`src/rtl/wavelet_pkg.sv`:
```
// Shared constants for the sym4 wavelet stages: datapath widths, the
// growth used by the MAC adder tree and the sym4 filter banks at Q1.23.
package wavelet_pkg;

    localparam int INTERNAL_WIDTH_DEF = 48;
    localparam int COEF_WIDTH_DEF     = 25;
    localparam int COEF_FRAC_DEF      = 23;

    // Guard bits added by the two adder levels behind the products
    localparam int PART_GROW = 2;
    localparam int SUM_GROW  = 3;

    // Warm-up counter value at which the window holds four real pairs
    localparam logic [1:0] WARM_FULL = 2'd3;

    // Full-precision product width
    function automatic int mult_width(input int iw, input int cw);
        return iw + cw;
    endfunction

    // Output slice taken from the final sum: [frac+iw-1 : frac]
    function automatic int trunc_msb(input int iw, input int frac);
        return frac + iw - 1;
    endfunction

    function automatic int trunc_lsb(input int frac);
        return frac;
    endfunction

    // sym4 decomposition / reconstruction banks, scaled by 2^23 and rounded
    localparam logic signed [24:0] SYM4_DEC_LO [8] = '{
        -25'sd635569, -25'sd248601, 25'sd4174328, 25'sd6742249,
         25'sd2498612, -25'sd832314, -25'sd105730, 25'sd270307};
    localparam logic signed [24:0] SYM4_DEC_HI [8] = '{
        -25'sd270307, -25'sd105730, 25'sd832314, 25'sd2498612,
        -25'sd6742249, 25'sd4174328, 25'sd248601, -25'sd635569};
    localparam logic signed [24:0] SYM4_REC_LO [8] = '{
         25'sd270307, -25'sd105730, -25'sd832314, 25'sd2498612,
         25'sd6742249, 25'sd4174328, -25'sd248601, -25'sd635569};
    localparam logic signed [24:0] SYM4_REC_HI [8] = '{
        -25'sd635569, 25'sd248601, 25'sd4174328, -25'sd6742249,
         25'sd2498612, 25'sd832314, -25'sd105730, -25'sd270307};

endpackage

```
`src/rtl/fir8_mac.sv`:
```
// Eight-tap constant-coefficient MAC: registered products, registered
// 4-term partial sums, then a registered truncated final sum.
// Pure datapath; qualification is handled by the caller.
module fir8_mac #(
    parameter int IW   = 48,
    parameter int CW   = 25,
    parameter int FRAC = 23,
    parameter logic [7:0][CW-1:0] TAPS = {(8*CW){1'b0}}
) (
    input  logic                 clk,
    input  logic                 rst_n,
    input  logic [7:0][IW-1:0]   x,
    output logic signed [IW-1:0] y
);
    import wavelet_pkg::*;

    localparam int MW = mult_width(IW, CW);
    localparam int PW = MW + PART_GROW;

    logic signed [MW-1:0] op_s   [8];
    logic signed [MW-1:0] tap_s  [8];
    logic signed [MW-1:0] prod_r [8];
    logic signed [PW-1:0] part_s [2];
    logic signed [PW-1:0] part_r [2];

    // Sign-extend operands and taps to full product width
    always_comb begin
        for (int k = 0; k < 8; k++) begin
            op_s[k]  = $signed({{CW{x[k][IW-1]}}, x[k]});
            tap_s[k] = $signed({{IW{TAPS[k][CW-1]}}, TAPS[k]});
        end
    end

    // Stage 1: full-precision products
    always_ff @(posedge clk) begin
        for (int k = 0; k < 8; k++) begin
            prod_r[k] <= op_s[k] * tap_s[k];
        end
    end

    // Two 4-term partial sums with guard bits against overflow
    always_comb begin
        for (int g = 0; g < 2; g++) begin
            part_s[g] = {PW{1'b0}};
            for (int k = 0; k < 4; k++) begin
                part_s[g] = part_s[g]
                    + $signed({{PART_GROW{prod_r[4*g+k][MW-1]}}, prod_r[4*g+k]});
            end
        end
    end

    // Stage 2: register the partial sums
    always_ff @(posedge clk) begin
        part_r[0] <= part_s[0];
        part_r[1] <= part_s[1];
    end

    // Stage 3: final sum, arithmetic shift drops the fraction (floor), wrap to IW
    always_ff @(posedge clk or negedge rst_n) begin
        if (!rst_n) begin
            y <= {IW{1'b0}};
        end else begin
            y <= IW'(($signed({part_r[0][PW-1], part_r[0]})
                    + $signed({part_r[1][PW-1], part_r[1]})) >>> trunc_lsb(FRAC));
        end
    end

endmodule

```
`src/rtl/decompose_l4.sv`:
```
// Level-4 sym4 analysis stage: one pair in, one (a4, d4) pair out, with
// a three-pair history window, warm-up gating and a 3-deep valid pipe.
module decompose_l4 #(
    parameter int INTERNAL_WIDTH = 48,
    parameter int COEF_WIDTH     = 25,
    parameter int COEF_FRAC      = 23,
    parameter logic signed [COEF_WIDTH-1:0] DEC_LO0 = {COEF_WIDTH{1'b0}},
    parameter logic signed [COEF_WIDTH-1:0] DEC_LO1 = {COEF_WIDTH{1'b0}},
    parameter logic signed [COEF_WIDTH-1:0] DEC_LO2 = {COEF_WIDTH{1'b0}},
    parameter logic signed [COEF_WIDTH-1:0] DEC_LO3 = {COEF_WIDTH{1'b0}},
    parameter logic signed [COEF_WIDTH-1:0] DEC_LO4 = {COEF_WIDTH{1'b0}},
    parameter logic signed [COEF_WIDTH-1:0] DEC_LO5 = {COEF_WIDTH{1'b0}},
    parameter logic signed [COEF_WIDTH-1:0] DEC_LO6 = {COEF_WIDTH{1'b0}},
    parameter logic signed [COEF_WIDTH-1:0] DEC_LO7 = {COEF_WIDTH{1'b0}},
    parameter logic signed [COEF_WIDTH-1:0] DEC_HI0 = {COEF_WIDTH{1'b0}},
    parameter logic signed [COEF_WIDTH-1:0] DEC_HI1 = {COEF_WIDTH{1'b0}},
    parameter logic signed [COEF_WIDTH-1:0] DEC_HI2 = {COEF_WIDTH{1'b0}},
    parameter logic signed [COEF_WIDTH-1:0] DEC_HI3 = {COEF_WIDTH{1'b0}},
    parameter logic signed [COEF_WIDTH-1:0] DEC_HI4 = {COEF_WIDTH{1'b0}},
    parameter logic signed [COEF_WIDTH-1:0] DEC_HI5 = {COEF_WIDTH{1'b0}},
    parameter logic signed [COEF_WIDTH-1:0] DEC_HI6 = {COEF_WIDTH{1'b0}},
    parameter logic signed [COEF_WIDTH-1:0] DEC_HI7 = {COEF_WIDTH{1'b0}}
) (
    input  logic                             clk,
    input  logic                             rst_n,
    input  logic                             clr,
    input  logic                             din_valid,
    input  logic signed [INTERNAL_WIDTH-1:0] x_0,
    input  logic signed [INTERNAL_WIDTH-1:0] x_1,
    output logic                             dout_valid,
    output logic signed [INTERNAL_WIDTH-1:0] a4_out,
    output logic signed [INTERNAL_WIDTH-1:0] d4_out
);
    import wavelet_pkg::*;

    localparam int IW = INTERNAL_WIDTH;

    localparam logic [7:0][COEF_WIDTH-1:0] LO_TAPS =
        {DEC_LO7, DEC_LO6, DEC_LO5, DEC_LO4, DEC_LO3, DEC_LO2, DEC_LO1, DEC_LO0};
    localparam logic [7:0][COEF_WIDTH-1:0] HI_TAPS =
        {DEC_HI7, DEC_HI6, DEC_HI5, DEC_HI4, DEC_HI3, DEC_HI2, DEC_HI1, DEC_HI0};

    // hist_r[0] = previous odd sample, hist_r[1] = previous even sample, ...
    logic [5:0][IW-1:0] hist_r;
    logic [1:0]         warm_r;
    logic               v1_r;
    logic               v2_r;
    logic               warm_full_s;
    logic [7:0][IW-1:0] win_s;

    assign warm_full_s = (warm_r == WARM_FULL);

    // Window entry k is s[2n+1-k]: current odd, current even, then history
    assign win_s = {hist_r, x_0, x_1};

    // History, warm-up counter and valid pipeline; clr outranks din_valid
    always_ff @(posedge clk or negedge rst_n) begin
        if (!rst_n) begin
            hist_r     <= {(6*IW){1'b0}};
            warm_r     <= 2'd0;
            v1_r       <= 1'b0;
            v2_r       <= 1'b0;
            dout_valid <= 1'b0;
        end else if (clr) begin
            hist_r     <= {(6*IW){1'b0}};
            warm_r     <= 2'd0;
            v1_r       <= 1'b0;
            v2_r       <= 1'b0;
            dout_valid <= 1'b0;
        end else begin
            if (din_valid) begin
                hist_r <= {hist_r[3:0], x_0, x_1};
                if (!warm_full_s) begin
                    warm_r <= warm_r + 2'd1;
                end
            end
            // Only pairs accepted with a full history produce output
            v1_r       <= din_valid & warm_full_s;
            v2_r       <= v1_r;
            dout_valid <= v2_r;
        end
    end

    fir8_mac #(
        .IW   (IW),
        .CW   (COEF_WIDTH),
        .FRAC (COEF_FRAC),
        .TAPS (LO_TAPS)
    ) u_lo (
        .clk   (clk),
        .rst_n (rst_n),
        .x     (win_s),
        .y     (a4_out)
    );

    fir8_mac #(
        .IW   (IW),
        .CW   (COEF_WIDTH),
        .FRAC (COEF_FRAC),
        .TAPS (HI_TAPS)
    ) u_hi (
        .clk   (clk),
        .rst_n (rst_n),
        .x     (win_s),
        .y     (d4_out)
    );

endmodule
```
`config.mk`:
```
export PLATFORM = ihp-sg13g2
export DESIGN_NAME = decompose_l4
export DESIGN_NICKNAME = d
export VERILOG_FILES = /design/src/rtl/wavelet_pkg.sv /design/src/rtl/fir8_mac.sv /design/src/rtl/decompose_l4.sv
export SDC_FILE = /design/constraint.sdc
export NUM_CORES = 1
export LEC_CHECK = 0
export ABC_AREA = 1
export BUFFER_PORTS_ARGS = -buffer_cell sg13g2_buf_2
export CORE_UTILIZATION = 24
export DETAILED_ROUTE_END_ITERATION = 16
export GPL_TIMING_DRIVEN = 0
export PLACE_DENSITY = 0.95
export SLEW_MARGIN = 20
export SYNTH_ARGS = -nofsm -noshare
export SYNTH_HDL_FRONTEND = slang
export SYNTH_SLANG_ARGS = --single-unit
```
`constraint.sdc`:
```
create_clock -name clk -period 0.9 [get_ports clk]
set_input_delay 0.045 -clock clk [delete_from_list [all_inputs] [get_ports clk]]
set_output_delay 0.045 -clock clk [all_outputs]
set_load 0.02 [all_outputs]
```
---- Yosys cells after proc, flatten, opt, wreduce, memory -nomap -nowiden ----
Memories as Yosys holds them, arrays and structs flattened.
Cells that the tools add are included.
operators by class
  add/subtract/negate cells ............... 15
  equality and inequality tests ........... 2
  multiplexer cells ....................... 6
  bitwise operators ....................... 1
  reductions and logical operators ........ 2
operators by type and width
  operator                   count
  $add A74 B73 Y75 const B   4
  $add A75 B73 Y75 const B   4
  $add A73 B73 Y74 const AB  4
  $add A71 B71 Y71           2
  $mux W2                    3
  $mux W1                    3
  $add A2 B1 Y2 const B      1
  $eq A2 B2 Y1 const B       1
  $ne A2 B2 Y1 const B       1
  $reduce_and A2 Y1          1
  $reduce_bool A2 Y1         1
  $and A1 B1 Y1              1
word-level totals
  flip-flop bits (word level) ............. 101
  bits in writable memories ............... 300
  input port bits ......................... 100
  memories kept ........................... 2
memory list
  memory       words  width  read ports  clocked after memory_dff  write ports  line            source
  u_hi.part_r  2      75     2           0                         2            fir8_mac.sv:24  logic signed [PW-1:0] part_r [2];
  u_lo.part_r  2      75     2           0                         2            fir8_mac.sv:24

---- Longest topological paths before layout ----
Gate-level depths: netlist of run 1.
  depth after elaboration ................. 4
  depth in mapped cells ................... 4
  depth with buffers taken out ............ 4

---- By module ----
From an unflattened synthesis of run 1, not the netlist that was laid out.
second synthesis, totals
  cell total of the unflattened synthesis .. 1335
  area total of the unflattened synthesis .. 24131.5 µm²
modules (own cells, without submodules)
  module        instances  cells an instance  area each (µm²)  seq. area each (µm²)
  decompose_l4  1          1237               23420.3          14353.7
  fir8_mac      2          49                 355.6            0.0

---- Worst setup path before layout of run 1 ----
OpenSTA, ideal clock, no wires.
  path kind ............................... reg-to-reg
  start ................................... reg warm_r[0]
  end ..................................... reg warm_r[0]
  library setup time ...................... 0.118 ns
  arrival time ............................ 0.335 ns
  required time ........................... 0.782 ns
  setup slack ............................. 0.448 ns
  stages on the path, launching flop included .. 4
  path buffers ............................ 0
  cell sequence ........................... dfrbpq_1 nand2_2 nor2_2 nor2_1
between the ends
  longest elaborated chain between the ends .. 4
  elaborated cells between the ends (all ways) .. 7
  classes of those cells .................. add/sub (1); eq/ne (2); mux (3); reduce/logical (1)
ends and longest elaborated chain
  element                 line                source
  from (decl)             decompose_l4.sv:45  logic [1:0] warm_r;
  from (signal assigned)  decompose_l4.sv:74  warm_r <= warm_r + 2'd1;
  $add A2 B1 Y2           decompose_l4.sv:74
  $mux W2                 decompose_l4.sv:73  if (!warm_full_s) begin
  $mux W2                 decompose_l4.sv:71  if (din_valid) begin
  $mux W2                 decompose_l4.sv:64  end else if (clr) begin
Several ways; a longest one is shown, not always the timed one. The select of a mux whose other input is x is not followed.
A chain may end at the register's enable or synchronous reset.

---- Final worst setup path of run 1 ----
  start ................................... reg warm_r[0]
  end ..................................... reg warm_r[1]
The elaborated chain is that of the path after synthesis.

==> results of run 1 <==
## power by group through the flow
stage | sequential (mW) | combinational (mW) | clock, mW
6_report | 0.311 | 0.288 | 0.118
5_1_grt | 0.311 | 0.317 | 0.138
4_1_cts | 0.312 | 0.257 | 0.121
3_5_place_dp | 0.315 | 0.257 | 0
3_3_place_gp | 0.315 | 0.255 | 0
2_1_floorplan | 0.314 | 0.246 | 0
## cell type report
type,count,share of cell area
multi-input combinational,9,0.04975
tie,96,0.3821
inverter,4,0.01393
clock buffer,3,0.01493
clock inverter,1,0.002985
timing repair buffer,4,0.01990
sequential,5,0.1343
buffer,96,0.3821
## registers in the layout (all words and copies together) (netlist names)
register    count
warm_r          2
dout_valid      1
v1_r            1
v2_r            1
## cells by family (layout without fill, tap and decap cells)
logic type             Yosys count  after routing
buffers and inverters          100            108
AOI/OAI and AO/OA                1              1
DFF                              5              5
and+or+nand+nor                  8              8
other                            1             96
## placed cells by master, fill, tap and decap left out
master    count
buf_1        96
nor3_2        1
nand2_1       1
inv_2         2
a21oi_1       1
inv_1         3
nor2_1        1
nor2b_1       2
nor2_2        1
buf_2         7
nand2_2       2
tielo        96
dfrbpq_1      5
## cells in the mapped netlist (all sizes together)
library cell	instances	area share
inv	4	0.024
tielo	1	0.0068
nor2	2	0.017
dfrbpq	5	0.23
nor2b	2	0.017
a21oi	1	0.0085
nand2	3	0.027
nor3	1	0.015
buf	96	0.65
## worst max-delay path, stage by stage, from the launching register on
cell and delay [ns]:
dfrbpq_1 0.20, nand2_2 0.08, a21oi_1 0.07
## stage by stage
stage	instance area, um2	total power, mW	hold slack, ns	setup slack, ns	util
global route	1823	0.7664	0.05727	0.3823	0.4284
global placement	1791	0.5701	0.1979	0.4222	0.4207
CTS	1823	0.6887	0.05516	0.4105	0.4284
finish	1823	0.7172	0.05875	0.4198	0.4284
floorplan	1755	0.5601	0.09772	0.4479	-
detailed placement	1791	0.5712	0.1999	0.4184	0.4207
## worst max-delay path by stage
stage	endpoint	start	slack (ns)	cells after the start
6_report	warm_r[1]	warm_r[0]	0.42	2
3_3_place_gp	warm_r[0]	warm_r[0]	0.42	3
2_1_floorplan	warm_r[0]	warm_r[0]	0.45	3
5_1_grt	warm_r[0]	warm_r[0]	0.38	4
3_5_place_dp	warm_r[0]	warm_r[0]	0.42	3
4_1_cts	warm_r[1]	warm_r[0]	0.41	2
## metal layers
layer / global-route usage / share of wire
Metal4: 0 / 0
Metal5: 0 / 0
Metal2: 0.1212 / 0.61
Metal3: 0.06228 / 0.39
==> flow_summary.json, run 1 <==
{
  "status": "finished clean",
  "p_comb_frac": 0.401,
  "nFillCells": 290,
  "finalSetupViolations": 0,
  "synthDistinctLibCells": 12,
  "slew-limit-headroom": 0.9715,
  "critPathLaunchType": "register",
  "drt_pass1_iterations": 2,
  "reg2reg_depth": 2,
  "drive_gt1_frac": 0.05963,
  "crit_fanout": 3,
  "gp_congestion": 0.5855,
  "synth_compound_area_frac": 0.008518,
  "power.switching_mw": 0.2661,
  "hold_path_end": "v2_r",
  "tightest_slew_ns": 0.07143,
  "grt_start_max_net_pins": 6,
  "die_h_um": 101.6,
  "rsz0062_at_grt": "false",
  "htreeDepth": 1,
  "min_period_ns": 0.4802,
  "dieArea_um2": 10330,
  "dp.cells": 214,
  "viasPerCell": 2.408,
  "synth_comb_area_leader": "buffers and inverters",
  "cp-end-kind": "register",
  "final_hold_viol_count": 0,
  "cts_buffers": 3,
  "pwr-share-seq": 0.434,
  "postCtsHoldBufs": 0,
  "muxShareOfSynthArea": 0,
  "cts_sinks": 5,
  "yosys.area_share.simple": 0.07666,
  "drv_slew": 0,
  "seqCellArea_um2": 244.9,
  "avgSynthCellArea_um2": 9.261,
  "synth_seq_area_share": 0.2300,
  "final_nets": 319,
  "initial_core_util": 0.2502,
  "cts_resized": 0,
  "grt_antenna_before_repair": 0,
  "netlist_area_um2": 1065,
  "grt_pass1_wl_um": 4766,
  "drt_iter0_drc": 14,
  "diodes": 0,
  "dr_wl_metal3_um": 1287,
  "clock_skew_ns": 0.000008035,
  "area_growth_pct": 71.21,
  "drv_fanout": 0,
  "overflow": 0,
  "vias": 525,
  "clock_tree.root_cell": "buf_2",
  "fin_tns_setup_ns": 0,
  "min_path_type": "in -> reg",
  "dr_wl_metal4_um": 0,
  "ios": 197,
  "internal-power_mw": 0.4509,
  "drtAntennaViolNets": 0,
  "cts_setup_buffers": 0,
  "clk_pin_slew_ns": 0.03,
  "die_w_um": 101.6,
  "rows": 17,
  "clk_latency_ns": 0.14,
  "drv_cap": 0,
  "p_leak_nw": 153.1,
  "taps": 0,
  "cts_buffer_depth": 2,
  "port_buffers": 4,
  "yosys_warnings": 1,
  "place_hpwl_um": 3200,
  "vdd_drop_max_mv": 1.373,
  "worstPathRequired_ns": 0.91,
  "wl_metal2_um": 1978,
  "route.detailed.drc": 0,
  "cts_tree": "built",
  "hold_depth": 2,
  "grt.total_usage": 0.04380,
  "p_per_area_nw_per_um2": 393.3,
  "r2r_slack_ns": 0.42,
  "syn_inst": 115,
  "core_area_um2": 4257,
  "timing.rr.start": "warm_r[0]",
  "max_freq_ghz": 2.082,
  "first_global_vias": 570,
  "instances_no_fill": 218,
  "multi_input_area_um2": 90.72,
  "path_class": "reg -> reg",
  "ys_ff_latch": 5,
  "routed_wl_um": 3265,
  "synth_xor_area_frac": 0,
  "swShare": 0.3711,
  "hold_start": "clr",
  "cp.arrival_ns": 0.49,
  "avgRoutedWirePerCell_um": 14.98,
  "r2r_end": "warm_r[1]",
  "min_period_over_period": 0.5336,
  "p_clk_frac": 0.164
}
(Power assumes the default switching activity.)
==> run 2, diff against run 1 <==
--- a/config.mk
+++ b/config.mk
@@ -7,10 +7,10 @@
 export LEC_CHECK = 0
 export ABC_AREA = 1
 export BUFFER_PORTS_ARGS = -buffer_cell sg13g2_buf_2
-export CORE_UTILIZATION = 24
+export CORE_UTILIZATION = 22
 export DETAILED_ROUTE_END_ITERATION = 16
 export GPL_TIMING_DRIVEN = 0
-export PLACE_DENSITY = 0.95
+export PLACE_DENSITY = 0.94
 export SLEW_MARGIN = 20
 export SYNTH_ARGS = -nofsm -noshare
 export SYNTH_HDL_FRONTEND = slang
==> constraint.sdc (replaced) <==
create_clock -name clk -period 0.8 [get_ports clk]
set_input_delay 0.04 -clock clk [delete_from_list [all_inputs] [get_ports clk]]
set_output_delay 0.04 -clock clk [all_outputs]
set_load 0.02 [all_outputs]
==> run 2 against run 1 <==
Core utilization is 4.1 points lower; sequential power is 13% higher; critical path type unchanged; wire length is 1.3% higher; largest cell class unchanged; setup slack worse by 0.11 ns; sequential share of layout area stayed put; non-clock buffer count stayed put.
==> flow_summary.json, run 2 (synthesis gave the netlist of run 1 again) <==
{
  "postCtsHoldBufs": 0,
  "finalSetupViolations": 0,
  "gp_congestion": 0.5729,
  "placed_area_um2": 1791,
  "crit_fanout": 3,
  "r2r_slack_ns": 0.31,
  "drv_cap": 0,
  "avgRoutedWirePerCell_um": 15.17,
  "htreeDepth": 1,
  "setup_slack_ns": 0.3140,
  "slew-limit-headroom": 0.9719,
  "rows": 18,
  "grt_antenna_before_repair": 0,
  "diodes": 0,
  "drive_gt1_frac": 0.05963,
  "viasPerCell": 2.454,
  "drv_slew": 0,
  "reg2reg_depth": 3,
  "rsz0062_at_grt": "false",
  "postLayoutCoreUtil": 0.3877,
  "worstPathRequired_ns": 0.83,
  "p_leak_nw": 180.4,
  "instances_no_fill": 218,
  "path_class": "reg -> reg",
  "initial_core_util": 0.2265,
  "status": "finished clean",
  "p_per_area_nw_per_um2": 448.2,
  "drt_iter0_drc": 21,
  "place_hpwl_um": 3196,
  "taps": 0,
  "routed_wl_um": 3307,
  "fin_total_pwr_mw": 0.8173,
  "min_period_over_period": 0.6075,
  "area_growth_pct": 71.21,
  "cts_tree": "built",
  "ios": 197,
  "cts_buffer_depth": 2,
  "min_path_type": "in -> reg",
  "die_h_um": 104.6,
  "cts_sinks": 5,
  "route.detailed.drc": 0,
  "hold_depth": 2,
  "max_freq_ghz": 2.058,
  "clock_tree.root_cell": "buf_2",
  "dieArea_um2": 10940,
  "vdd_drop_max_mv": 2.641,
  "cts_resized": 0,
  "cts_setup_buffers": 0,
  "drt_pass1_iterations": 4,
  "drv_fanout": 0,
  "post-place-ws_ns": 0.3209,
  "regMostFlops": "warm_r",
  "final_area_um2": 1823,
  "clock_skew_ns": 0.004402,
  "overflow": 0,
  "cpMaxStageDelayCell": "dfrbpq_1",
  "final_nets": 319,
  "slowest_delay_ns": 0.20,
  "fin_tns_setup_ns": 0,
  "grt.total_usage": 0.04080,
  "holdWs_ns": 0.04852,
  "tightest_slew_ns": 0.07053,
  "largest_reg_flops": 2,
  "die_w_um": 104.6,
  "first_global_vias": 510,
  "cp.arrival_ns": 0.52,
  "min_period_ns": 0.4860,
  "core_area_um2": 4703,
  "clk_pin_slew_ns": 0.04,
  "drtAntennaViolNets": 0,
  "final_hold_viol_count": 0,
  "vias": 535,
  "path_cells": "nand2_2 -> nor2_2 -> nor2_1",
  "port_buffers": 4,
  "grt_start_max_net_pins": 6,
  "critPathLaunchType": "register",
  "clk_latency_ns": 0.15,
  "cp-end-kind": "register",
  "final_cell_mix": "96 x buf_1, 96 x tielo, 7 x buf_2",
  "dp.cells": 214,
  "grt_pass1_wl_um": 4644,
  "cts_buffers": 3
}
-- run 2: critical path: cells and delay by family, from the launching register on --
kind             cells  cell delay, ns
flip-flops           1            0.20
AND/OR/NAND/NOR      3            0.17
-- run 2: final cells by class --
class,count,area (um2)
plain buffers,96,696.7
clock buffers,3,27.22
clock inverters,1,5.443
fillers,338,2879
inverters,4,25.40
multi-input cells,9,90.72
flip-flops and latches,5,244.9
tie cells,96,696.7
repair buffers,4,36.29
-- run 2: worst paths after layout --
| check | startpoint | end |
|---|---|---|
| setup / recovery | warm_r[0] | warm_r[0] |
| hold / removal | clr | dout_valid |
| setup reg to reg | warm_r[0] | warm_r[0] |
| hold reg to reg | v2_r | dout_valid |
| max in group asynchronous | rst_n | warm_r[0] |
| min in group asynchronous | rst_n | dout_valid |
-- run 2: where the power goes --
part	total [mW]	switching, mW	internal [mW]
Combinational	0.325	0.242	0.0832
Sequential	0.350	0.00351	0.347
Clock	0.142	0.0648	0.0772
-- run 2: metal layers --
| metal | up-vias | part of all wire | global-route usage | wire length, um |
|---|---|---|---|---|
| Metal1 | 360 | - | - | - |
| Metal5 | - | 0 | 0 | 0 |
| Metal4 | 0 | 0.015 | 0 | 48 |
| Metal3 | 6 | 0.37 | 0.05367 | 1235 |
| Metal2 | 169 | 0.61 | 0.1182 | 2023 |
